`src/rtl/mm_pkg.sv`:
```
// Shared types and sizing for the matrix-multiply sequencer, memA, memB and
// the systolic array, so every block agrees on DIM-derived constants.
package mm_pkg;

  localparam int unsigned DIM = 8;

  function automatic int unsigned compute_cycles(input int unsigned dim);
    return 3 * dim - 2;
  endfunction

  localparam int unsigned COMPUTE_CYCLES = compute_cycles(DIM);
  localparam int unsigned CNT_W          = $clog2(3 * DIM);

  typedef enum logic [2:0] {
    ST_IDLE,
    ST_LOAD_A,
    ST_LOAD_B,
    ST_COMPUTE,
    ST_READ_C,
    ST_DONE
  } mm_state_t;

endpackage

```
`src/rtl/mm_seq_ctrl_if.sv`:
```
// Host-side control and stream handshakes of the matrix-multiply sequencer.
// Row data itself bypasses the sequencer; only the handshakes live here.
interface mm_seq_ctrl_if;
  logic start;
  logic in_valid;
  logic in_ready;
  logic c_valid;
  logic c_ready;
  logic busy;
  logic done;

  modport master (
    output start, in_valid, c_ready,
    input  in_ready, c_valid, busy, done
  );

  modport slave (
    input  start, in_valid, c_ready,
    output in_ready, c_valid, busy, done
  );
endinterface

```
`src/rtl/mm_phase_cnt.sv`:
```
// Phase counter shared by every sequencer phase: synchronous clear has
// priority over increment, and tc_o flags an exact match with term_i.
module mm_phase_cnt #(
  parameter int unsigned W = 5
) (
  input  logic         clk,
  input  logic         rst,
  input  logic         clr_i,
  input  logic         inc_i,
  input  logic [W-1:0] term_i,
  output logic [W-1:0] cnt_o,
  output logic         tc_o
);

  logic [W-1:0] cnt_q;
  logic [W-1:0] cnt_d;

  // Next count: clear wins, otherwise step on increment.
  always_comb begin
    cnt_d = cnt_q;
    if (clr_i) begin
      cnt_d = '0;
    end else if (inc_i) begin
      cnt_d = cnt_q + W'(1);
    end
  end

  // Count register with synchronous reset.
  always_ff @(posedge clk) begin
    if (rst) begin
      cnt_q <= '0;
    end else begin
      cnt_q <= cnt_d;
    end
  end

  assign cnt_o = cnt_q;
  assign tc_o  = (cnt_q == term_i);

endmodule

```
`src/rtl/mm_seq_ctrl.sv`:
```
// Matrix-multiply sequencer: loads DIM rows of A then B from the host,
// runs the fixed compute window, then streams DIM rows of C with backpressure.
module mm_seq_ctrl
  import mm_pkg::*;
#(
  parameter int unsigned DIM   = mm_pkg::DIM,
  parameter int unsigned CNT_W = $clog2(3 * DIM)
) (
  input  logic                   clk,
  input  logic                   rst,
  mm_seq_ctrl_if.slave           host,
  output logic                   memA_en,
  output logic                   memA_WrEn,
  output logic [$clog2(DIM)-1:0] memA_Arow,
  output logic                   memB_en,
  output logic                   sa_en,
  output logic [$clog2(DIM)-1:0] sa_Crow
);

  localparam int unsigned AW = $clog2(DIM);
  localparam logic [CNT_W-1:0] TERM_ROW = CNT_W'(DIM - 1);
  localparam logic [CNT_W-1:0] TERM_CMP = CNT_W'(compute_cycles(DIM) - 1);

  mm_state_t        state_q;
  mm_state_t        state_d;
  logic             cnt_clr;
  logic             cnt_inc;
  logic [CNT_W-1:0] cnt_term;
  logic [CNT_W-1:0] cnt;
  logic             cnt_tc;

  mm_phase_cnt #(
    .W (CNT_W)
  ) u_phase_cnt (
    .clk    (clk),
    .rst    (rst),
    .clr_i  (cnt_clr),
    .inc_i  (cnt_inc),
    .term_i (cnt_term),
    .cnt_o  (cnt),
    .tc_o   (cnt_tc)
  );

  // State register; reset returns to IDLE from any phase.
  always_ff @(posedge clk) begin
    if (rst) begin
      state_q <= ST_IDLE;
    end else begin
      state_q <= state_d;
    end
  end

  // Next-state and output decode from (state, cnt, in_valid, c_ready).
  // The counter is cleared on every state change, so each phase starts at 0.
  always_comb begin
    state_d       = state_q;
    cnt_inc       = 1'b0;
    cnt_term      = TERM_ROW;
    host.in_ready = 1'b0;
    host.c_valid  = 1'b0;
    host.busy     = 1'b1;
    host.done     = 1'b0;
    memA_en       = 1'b0;
    memA_WrEn     = 1'b0;
    memA_Arow     = '0;
    memB_en       = 1'b0;
    sa_en         = 1'b0;
    sa_Crow       = '0;

    unique case (state_q)
      ST_IDLE: begin
        host.busy = 1'b0;
        if (host.start) begin
          state_d = ST_LOAD_A;
        end
      end
      ST_LOAD_A: begin
        host.in_ready = 1'b1;
        memA_WrEn     = host.in_valid;
        memA_Arow     = AW'(cnt);
        cnt_inc       = host.in_valid;
        if (host.in_valid && cnt_tc) begin
          state_d = ST_LOAD_B;
        end
      end
      ST_LOAD_B: begin
        host.in_ready = 1'b1;
        memB_en       = host.in_valid;
        cnt_inc       = host.in_valid;
        if (host.in_valid && cnt_tc) begin
          state_d = ST_COMPUTE;
        end
      end
      ST_COMPUTE: begin
        memA_en  = 1'b1;
        memB_en  = 1'b1;
        sa_en    = 1'b1;
        cnt_inc  = 1'b1;
        cnt_term = TERM_CMP;
        if (cnt_tc) begin
          state_d = ST_READ_C;
        end
      end
      ST_READ_C: begin
        host.c_valid = 1'b1;
        sa_Crow      = AW'(cnt);
        cnt_inc      = host.c_ready;
        if (host.c_ready && cnt_tc) begin
          state_d = ST_DONE;
        end
      end
      ST_DONE: begin
        host.done = 1'b1;
        state_d   = ST_IDLE;
      end
      default: begin
        host.busy = 1'b0;
        state_d   = ST_IDLE;
      end
    endcase

    cnt_clr = (state_d != state_q);
  end

endmodule

```
`src/flat_wrapper.sv`:
```
// flat-port wrapper written by rule: the top's interface ports become plain ports
module mm_seq_ctrl_flat import mm_pkg::*;
#(
  parameter int unsigned DIM   = mm_pkg::DIM,
  parameter int unsigned CNT_W = $clog2(3 * DIM)
)
  (clk, rst, memA_en, memA_WrEn, memA_Arow, memB_en, sa_en, sa_Crow, host_start, host_in_valid, host_c_ready, host_in_ready, host_c_valid, host_busy, host_done);
  mm_seq_ctrl_if host_i ();
  input  logic clk;
  input  logic rst;
  output logic memA_en;
  output logic memA_WrEn;
  output logic [$clog2(DIM)-1:0] memA_Arow;
  output logic memB_en;
  output logic sa_en;
  output logic [$clog2(DIM)-1:0] sa_Crow;
  input wire logic [$bits(host_i.start)-1:0] host_start;
  input wire logic [$bits(host_i.in_valid)-1:0] host_in_valid;
  input wire logic [$bits(host_i.c_ready)-1:0] host_c_ready;
  output wire logic [$bits(host_i.in_ready)-1:0] host_in_ready;
  output wire logic [$bits(host_i.c_valid)-1:0] host_c_valid;
  output wire logic [$bits(host_i.busy)-1:0] host_busy;
  output wire logic [$bits(host_i.done)-1:0] host_done;
  assign host_i.start = host_start;
  assign host_i.in_valid = host_in_valid;
  assign host_i.c_ready = host_c_ready;
  assign host_in_ready = host_i.in_ready;
  assign host_c_valid = host_i.c_valid;
  assign host_busy = host_i.busy;
  assign host_done = host_i.done;
  mm_seq_ctrl #(.DIM(DIM), .CNT_W(CNT_W)) u_core (.clk(clk), .rst(rst), .host(host_i), .memA_en(memA_en), .memA_WrEn(memA_WrEn), .memA_Arow(memA_Arow), .memB_en(memB_en), .sa_en(sa_en), .sa_Crow(sa_Crow));
endmodule
```
`config.mk`:
```
export PLATFORM = asap7
export DESIGN_NAME = mm_seq_ctrl_flat
export DESIGN_NICKNAME = d
export VERILOG_FILES = /design/src/rtl/mm_pkg.sv /design/src/rtl/mm_seq_ctrl_if.sv /design/src/rtl/mm_phase_cnt.sv /design/src/rtl/mm_seq_ctrl.sv /design/src/flat_wrapper.sv
export SDC_FILE = /design/constraint.sdc
export NUM_CORES = 1
export LEC_CHECK = 0
export ABC_AREA = 1
export BUFFER_PORTS_ARGS = -buffer_cell BUFx2_ASAP7_75t_R
export CAP_MARGIN = 20
export CORE_MARGIN = 1.5
export CORE_UTILIZATION = 55
export CORNER = BC
export DETAILED_ROUTE_END_ITERATION = 12
export GPL_TIMING_DRIVEN = 0
export PLACE_DENSITY = 0.8
export SLEW_MARGIN = 20
export SYNTH_ARGS = -nofsm -noshare
export SYNTH_HDL_FRONTEND = slang
export SYNTH_SLANG_ARGS = --single-unit
```
`constraint.sdc`:
```
# times in ps, capacitances in fF
create_clock -name clk -period 400 [get_ports clk]
set_input_delay 80 -clock clk [delete_from_list [all_inputs] [get_ports clk]]
set_output_delay 80 -clock clk [all_outputs]
set_load 2 [all_outputs]
```
==> results of run 1 <==
## synth_stat cells
library cell  instances
AO21x1                4
XOR2x2                3
NOR2x2                3
OA21x2                5
NAND3x2               1
AOI211x1              5
AOI22x1               1
XOR2x1                2
NAND3x1               1
NOR3x1                1
NOR3x2                1
OAI21x1               7
OA211x2               1
INVx1                11
BUFx2                 1
DFFHQNx1              8
NOR2x1                6
INVx2                 3
AND2x2                8
BUFx3                 3
AOI21x1               7
NAND2x2               3
AND3x1                4
NAND2x1              12
INVx5                 2
BUFx6f                3
## kinds of logic after synthesis
logic type / share of synthesized area [%]
flops: 18.2
buf+inv: 12.7
xor+xnor: 6.48
compound gates: 28.3
simple gates: 34.3
## final cells by class
type	count	share of cell area [%]
multi-input cells	75	58.0
repair buffers	17	8.11
flip-flops and latches	8	15.3
well taps	34	6.49
inverters	16	5.63
clock buffers	3	1.43
plain buffers	7	5.06
## worst max-delay path: stages (launching register included)
cell and delay, ps:
DFFHQNx1 38, BUFx6f 19, INVx2 18, AND3x1 22, BUFx3 19, AND2x2 16, BUFx2 15
## routing by layer
layer / up-vias / track usage (%)
M5: 0 / 1.75
M3: 30 / 9.53
M4: 7 / 1.86
M2: 483 / 11.3
M7: - / 0
M1: 375 / -
M6: 0 / 0
## cell usage in the layout, fill, tap and decap left out, types with 4 or more instances in the layout
| cell type | count |
|---|---|
| INVx1 | 11 |
| BUFx2 | 21 |
| AOI21x1 | 7 |
| AND2x2 | 8 |
| DFFHQNx1 | 8 |
| OA21x2 | 5 |
| AND3x1 | 4 |
| NAND2x1 | 12 |
| OAI21x1 | 7 |
| AOI211x1 | 5 |
| AO21x1 | 4 |
| NOR2x1 | 6 |
## where the power goes
part / switching [mW] / internal [mW] / total (mW)
sequential: 0.000234 / 0.0308 / 0.0311
combinational: 0.0117 / 0.00659 / 0.0183
clock: 0.0102 / 0.0100 / 0.0203
## registers in the layout, indices dropped and copies added (netlist names)
signal                    cells
u_core.u_phase_cnt.cnt_o      5
u_core.state_q                3
## metrics by stage
stage,setup slack (ps),util (%),hold WS [ps]
after floorplan,194,-,49.3
after CTS,142,69.3,53.6
after global placement,175,68.3,51.2
after global routing,136,69.3,55.8
after detailed placement,174,68.3,53.0
final,142,69.3,54.1
## final timing paths
check / from / depth (start not counted) / to / slack (ps)
worst max-delay path: u_core.state_q[0] / 6 / memA_Arow[2] / 142
worst min-delay path: u_core.u_phase_cnt.cnt_o[1] / 2 / u_core.u_phase_cnt.cnt_o[1] / 54
worst max register to register: u_core.state_q[2] / 9 / u_core.u_phase_cnt.cnt_o[1] / 200
worst min register to register: u_core.u_phase_cnt.cnt_o[1] / 2 / u_core.u_phase_cnt.cnt_o[1] / 54
==> run_results.csv, run 1 <==
group,metric,value,unit
status,outcome,"finished, final reports clean",
route,vias_per_cell,5.59,
setup_path,end_kind,"primary output",
clocking,path_clk_slew,12,ps
yosys,synth_cell_type_count,26,
finish,fill_cells,113,
place,hpwl,194,um
die,initial_core_util,58.2,%
timing,finalClockSkew,1.43,ps
setup_path,crit_fanout,9,
route,m2_length,99,um
place,place_area,15.1,um2
clocking,cts_setup_buffers,0,
finish,nets,133,
grt,grt_max_degree,10,
setup_path,start_kind,"register",
clocking,cts_hold_buf,0,
timing,post-route-period-util,64.5,%
timing,setup_tns,0,ps
die,core_area,22.1,um2
yosys,synth_nets,111,
timing,rsz0062_at_grt,"no",
finish,drive_gt1_share,45.2,%
yosys,synth_area,12.8,um2
hold_path,worstHoldPathType,"reg -> reg",
yosys,yosys_register_bits,8,
grt,track_usage,5.00,%
yosys,synth_cells,106,
timing,drv_slew,0,
route,ant_nets,0,
finish,multi_input_area,8.86,um2
route,wl_m3,104,um
power_and_ir_drop,leakagePower,10.2,nW
yosys,synth_top_area_share,18.2,%
place,port-buffer-count,17,
setup_path,worstPathRequired,320,ps
power_and_ir_drop,power,0.0696,mW
finish,register_area,2.33,um2
route,m4_length,19,um
clocking,h-tree-depth,1,
finish,fin_cells,160,
die,placementRows,17,
route,wire_per_inst,1.44,um
route,drt_iter0_drc,12,
grt,grt_pass1_vias,870,
yosys,synth.area.top_cells,"DFFHQNx1 (18%), NAND2x1 (8.2%), AOI211x1 (6.8%)",
finish,stdcell_area,15.3,um2
power_and_ir_drop,ir_drop,1.46,mV
route,drc,0,
timing,setup_viol,0,
clocking,cts.sink_count,8,
clocking,numCtsBuffers,3,
route,via_count,895,
die,die_w,7.83,um
route,highest_layer,"M5",
grt,grt_pass1_wl,387,um
setup_path,critical_path_arrival,178,ps
job,cap_violations,0,
yosys,yosysSeqAreaShare,18.2,%
yosys,yosysTopAreaCell,"DFFHQNx1",
die,die_area,61.3,um2
die,chipHeight,7.83,um
timing,tightest_slew,54.8,ps
clocking,clk_path_buf_depth,2,
die,ioPinCount,19,
power_and_ir_drop,powerDensity,4560,mW/mm2
yosys,yosys_warnings,1,
timing,maxSlewHeadroom,82.9,%
grt,grt_overflow,0,
clocking,ctsResizeCount,0,
yosys,avgSynthCellArea,0.121,um2
route,finalWirelength,231,um
clocking,cts_tree,"built",
place,gp_congestion,0.484,
timing,min_period,258,ps
place,placed_cells,157,
timing,max_freq,3880,MHz
clocking,cts_root_buffer,"BUFx2",
timing,timing_hold_violations_final,0,
setup_path,critPathKind,"reg -> out",
finish,synthToLayoutAreaGrowth,19.1,%
route,drtPass1Iterations,2,
clocking,clk_latency,28,ps
finish,diodes,0,
No activity file was read; power rests on OpenSTA's default activity.
==> inputs of run 2 (changes only) <==
- ABC_AREA: 1 -> 0
- CORE_UTILIZATION: 55 -> 48
- PLACE_DENSITY: 0.8 -> 0.76
- clock period: 400 -> 210 ps (I/O delays scaled with it)
==> run 2 against run 1 <==
Effect of this change:
- register-to-register slack lost 190 ps
- worst hold slack worse by 31 ps
- via count decreased by 8.8%
- clock skew hardly changed
- final cell count down 13%
- flip-flop and latch count unchanged
- combinational power grew 61%
- critical path depth decreased by 1
- critical path type unchanged
- largest power group unchanged
==> run_results.csv, run 2 <==
group,metric,value,unit
route,wire_per_inst,1.38,um
power_and_ir_drop,leakagePower,8.84,nW
power_and_ir_drop,ir_drop,2.82,mV
setup_path,end_kind,"primary output",
place,place_ws,9.33,ps
finish,stdcell_area,12.6,um2
finish,final_common_cell,"BUFx2",
route,vias_per_cell,5.87,
yosys,synth.area.top_cells,"DFFHQNx1 (23%), NOR2x1 (6.9%), AND2x2 (6.1%)",
finish,synthToLayoutAreaGrowth,24.4,%
setup_path,crit_fanout,6,
die,chipHeight,7.58,um
setup_path,cpMostUsedCell,"BUFx2",
yosys,yosysSeqAreaShare,23.1,%
yosys,yosys_register_bits,8,
status,outcome,"finished, final reports clean",
route,drc,0,
hold_path,worstHoldPathType,"in -> reg",
timing,max_freq,4830,MHz
timing,finalClockSkew,1.41,ps
hold_path,hp-start,"rst",
yosys,synth_area,10.1,um2
place,hpwl,157,um
yosys,synthArstFlopShare,0,%
grt,grt_overflow,0,
yosys,synth_cell_type_count,29,
yosys,synth_nets,91,
timing,worst_slack,3.13,ps
clocking,cts_setup_buffers,0,
setup_path,critical_path_arrival,165,ps
place,place_area,12.3,um2
die,initial_core_util,51.5,%
job,cap_violations,0,
power_and_ir_drop,powerDensity,10200,mW/mm2
grt,grt_pass1_wl,308,um
timing,post-route-period-util,98.5,%
setup_path,cp_top_family,"buffers and inverters",
grt,grt_max_degree,11,
route,ant_nets,0,
clocking,clk_latency,28,ps
place,placed_cells,136,
clocking,numCtsBuffers,3,
timing,tightest_slew,44.0,ps
clocking,cts_root_buffer,"BUFx2",
finish,multi_input_area,6.36,um2
grt,grt_pass1_vias,706,
timing,min_period,207,ps
finish,nets,114,
finish,drive_gt1_share,49.5,%
setup_path,start_kind,"register",
setup_path,path_buf_inv,4,
yosys,avgSynthCellArea,0.117,um2
setup_path,worstPathRequired,168,ps
timing,timing_hold_violations_final,0,
setup_path,crit_chain,"INVx1 -> AND3x1 -> BUFx2 -> BUFx2 -> BUFx2",
setup_path,cp_slowest_cell,"DFFHQNx1",
yosys,yosys_warnings,1,
grt,track_usage,4.09,%
timing,rsz0062_at_grt,"yes",
route,via_count,816,
clocking,cts_tree,"built",
clocking,clk_path_buf_depth,2,
yosys,synth_cells,86,
finish,register_area,2.33,um2
die,die_w,7.58,um
route,drtPass1Iterations,2,
timing,setup_tns,0,ps
setup_path,reg2reg_from,"u_core.u_phase_cnt.cnt_o[1]",
yosys,netlist_top_cells_count,"DFFHQNx1 (8), NOR2x1 (8), AND2x2 (7), AND3x1 (7), INVx1 (6)",
clocking,path_clk_slew,12,ps
finish,post-route-util,64.1,%
die,ioPinCount,19,
route,drt_iter0_drc,7,
finish,fin_cells,139,
die,die_area,57.5,um2
die,core_area,19.6,um2
yosys,synth_flop_cell,"DFFHQNx1",
finish,largest_register_ffs,5,
timing,holdWs,23.4,ps
setup_path,cp-startpoint,"u_core.state_q[1]",
clocking,h-tree-depth,1,
power_and_ir_drop,power,0.128,mW
setup_path,critPathKind,"reg -> out",
clocking,ctsResizeCount,0,
place,gp_congestion,0.488,
die,placementRows,16,
yosys,synth_top_area_share,23.1,%
clocking,cts.sink_count,8,
timing,setup_viol,0,
setup_path,cp_slowest_stage_delay,43,ps
clocking,cts_hold_buf,0,
route,finalWirelength,192,um
yosys,yosysTopAreaCell,"DFFHQNx1",
timing,maxSlewHeadroom,86.3,%
timing,drv_slew,0,
finish,fill_cells,122,
finish,final_cell_mix,"BUFx2 (24), NOR2x1 (8), DFFHQNx1 (8)",
finish,diodes,0,
place,port-buffer-count,18,
run 2: cell count changes in the layout (fill, tap and decap cells not counted), sizes merged, moves of 3 or more:
cell / delta
AND4: +3
XNOR2: +3
XOR2: -4
AOI211: -4
AND3: +3
NAND2: -11
OAI21: -6
OR5: +4
INV: -7
OA21: -3
run 2: path summary, 6_finish.rpt:
check | to | slack, ps | cells past startpoint
worst min register to register | u_core.u_phase_cnt.cnt_o[3] | 50 | 2
worst min-delay path | u_core.state_q[0] | 23 | 2
worst max register to register | u_core.u_phase_cnt.cnt_o[4] | 10 | 7
worst max-delay path | sa_en | 3 | 5
run 2: layer usage:
metal,routed length [um],GRT usage [%],vias up
M7,0,0,-
M6,0,0,0
M5,10,1.45,0
M4,17,1.57,14
M3,82,7.57,54
M2,82,9.43,411
M1,-,-,337
run 2: cells by family (layout without fill, tap and decap cells):
group | after synthesis | in the layout | share of synthesized area (%)
simple gates | 41 | 41 | 38.9
flops | 8 | 8 | 23.1
buf+inv | 17 | 38 | 13.9
xor+xnor | 4 | 4 | 6.36
fa+ha+maj | 1 | 1 | 1.30
compound gates | 15 | 15 | 16.5
run 2: cell type report:
type | count | area share (%)
buffer | 8 | 7.08
multi-input combinational | 61 | 50.6
inverter | 9 | 4.07
sequential | 8 | 18.6
clock buffer | 3 | 1.74
tap | 32 | 7.43
timing repair buffer | 18 | 10.5
run 2: power by group:
| part | switching (mW) | leakage [nW] | total (mW) | internal (mW) |
|---|---|---|---|---|
| clock | 0.0203 | 0.130 | 0.0394 | 0.0192 |
| combinational | 0.0152 | 7.39 | 0.0295 | 0.0143 |
| sequential | 0.000436 | 1.31 | 0.0594 | 0.0589 |
| total | 0.0359 | 8.84 | 0.128 | 0.0924 |
==> inputs of run 3 (changes only) <==
- MAX_ROUTING_LAYER: not set -> M5
==> run 3 against run 2 <==
Effect of this change:
- final cell count is the same
- worst hold slack gained 0.11 ps
- setup slack gained 0.069 ps
- largest cell class unchanged
==> run_results.csv, run 3 (synthesis gave the netlist of run 2 again) <==
group,metric,value,unit
timing,tightest_slew,43.8,ps
finish,diodes,0,
place,port-buffer-count,18,
clocking,clk_path_buf_depth,2,
finish,largest_register_ffs,5,
clocking,cts_root_buffer,"BUFx2",
status,outcome,"finished, final reports clean",
place,gp_congestion,0.535,
route,vias_per_cell,5.72,
setup_path,r2r_slack,10,ps
grt,grt_overflow,0,
place,placed_cells,136,
timing,finalClockSkew,1.35,ps
finish,drive_gt1_share,49.5,%
timing,rsz0062_at_grt,"yes",
route,wire_per_inst,1.37,um
timing,timing_hold_violations_final,0,
timing,maxSlewHeadroom,86.3,%
clocking,path_clk_slew,12,ps
die,die_area,57.5,um2
power_and_ir_drop,power,0.128,mW
setup_path,worstPathRequired,168,ps
route,drt_iter0_drc,5,
setup_path,reg2reg_from,"u_core.u_phase_cnt.cnt_o[1]",
clocking,cts.sink_count,8,
setup_path,timing.rr.end,"u_core.u_phase_cnt.cnt_o[4]",
place,hpwl,157,um
route,finalWirelength,191,um
power_and_ir_drop,powerDensity,10200,mW/mm2
hold_path,holdPathStages,2,
setup_path,end_kind,"primary output",
setup_path,critical_path_arrival,165,ps
die,initial_core_util,51.5,%
timing,drv_slew,0,
grt,grt_max_degree,11,
grt,grt_pass1_wl,308,um
finish,fin_cells,139,
die,die_w,7.58,um
grt,grt_pass1_vias,709,
clocking,ctsResizeCount,0,
timing,setup_tns,0,ps
timing,min_period,207,ps
clocking,clk_latency,28,ps
finish,nets,114,
hold_path,hp-start,"rst",
power_and_ir_drop,leakagePower,8.84,nW
die,core_area,19.6,um2
die,chipHeight,7.58,um
route,via_count,795,
clocking,cts_tree,"built",
setup_path,crit_fanout,6,
clocking,h-tree-depth,1,
clocking,cts_hold_buf,0,
timing,setup_viol,0,
die,ioPinCount,19,
clocking,numCtsBuffers,3,
timing,max_freq,4840,MHz
power_and_ir_drop,ir_drop,2.80,mV
hold_path,worstHoldPathType,"in -> reg",
grt,track_usage,5.34,%
finish,synthToLayoutAreaGrowth,24.4,%
route,ant_nets,0,
die,placementRows,16,
route,drtPass1Iterations,3,
job,cap_violations,0,
setup_path,r2r_cells,7,
timing,post-route-period-util,98.5,%
clocking,cts_setup_buffers,0,
finish,final_common_cell,"BUFx2",
route,drc,0,
setup_path,start_kind,"register",
finish,final_cell_mix,"BUFx2 (24), NOR2x1 (8), DFFHQNx1 (8)",
timing,holdWs,23.5,ps
hold_path,min_to,"u_core.state_q[0]",
setup_path,critPathKind,"reg -> out",
## run 3: layer usage
metal  routed length (um)  up-vias  part of all wire [%]  track usage (%)
M4                     16       13                   8.4             1.57
M7                      0        -                     0                -
M6                      0        0                     0                -
M5                      8        0                   4.2             1.45
M1                      -      337                     -                -
M3                     83       45                    43             7.57
M2                     82      400                    43             9.43
## run 3: power by group
part           leakage (nW)  switching, mW  internal, mW  total, mW
clock                 0.130         0.0198        0.0192     0.0390
combinational          7.39         0.0152        0.0143     0.0295
sequential             1.31       0.000435        0.0589     0.0594
total                  8.84         0.0354        0.0924      0.128
## run 3: worst max path at each step
| stage | cells past startpoint | slack [ps] | end | startpoint |
|---|---|---|---|---|
| CTS | 5 | 4 | sa_en | u_core.state_q[1] |
| global route | 5 | -0.7 | sa_en | u_core.state_q[1] |
| floorplan | 7 | 19 | u_core.u_phase_cnt.cnt_o[4] | u_core.state_q[2] |
| detailed placement | 6 | 9 | u_core.u_phase_cnt.cnt_o[3] | u_core.state_q[1] |
| global placement | 7 | 10 | u_core.u_phase_cnt.cnt_o[4] | u_core.state_q[2] |
| finish | 5 | 3 | sa_en | u_core.state_q[1] |
## run 3: area by class of cell
cell class / count / area [um2]
Fill cell: 122 / 7.04
Multi-Input combinational cell: 61 / 6.36
Sequential cell: 8 / 2.33
Timing Repair Buffer: 18 / 1.31
Tap cell: 32 / 0.933
Buffer: 8 / 0.889
Inverter: 9 / 0.510
Clock buffer: 3 / 0.219
## run 3: metrics by stage
stage | utilization [%] | area, um2 | worst slack, ps
3_5_place_dp | 62.9 | 12.3 | 9.30
2_1_floorplan | - | 10.1 | 19.1
5_1_grt | 64.1 | 12.6 | -0.710
6_report | 64.1 | 12.6 | 3.20
3_3_place_gp | 62.9 | 12.3 | 9.64
4_1_cts | 64.1 | 12.6 | 3.95
## run 3: worst max-delay path: stages, from the launching register on
cell      delay, ps
DFFHQNx1         43
INVx1            25
AND3x1           20
BUFx2            19
BUFx2            15
BUFx2            14
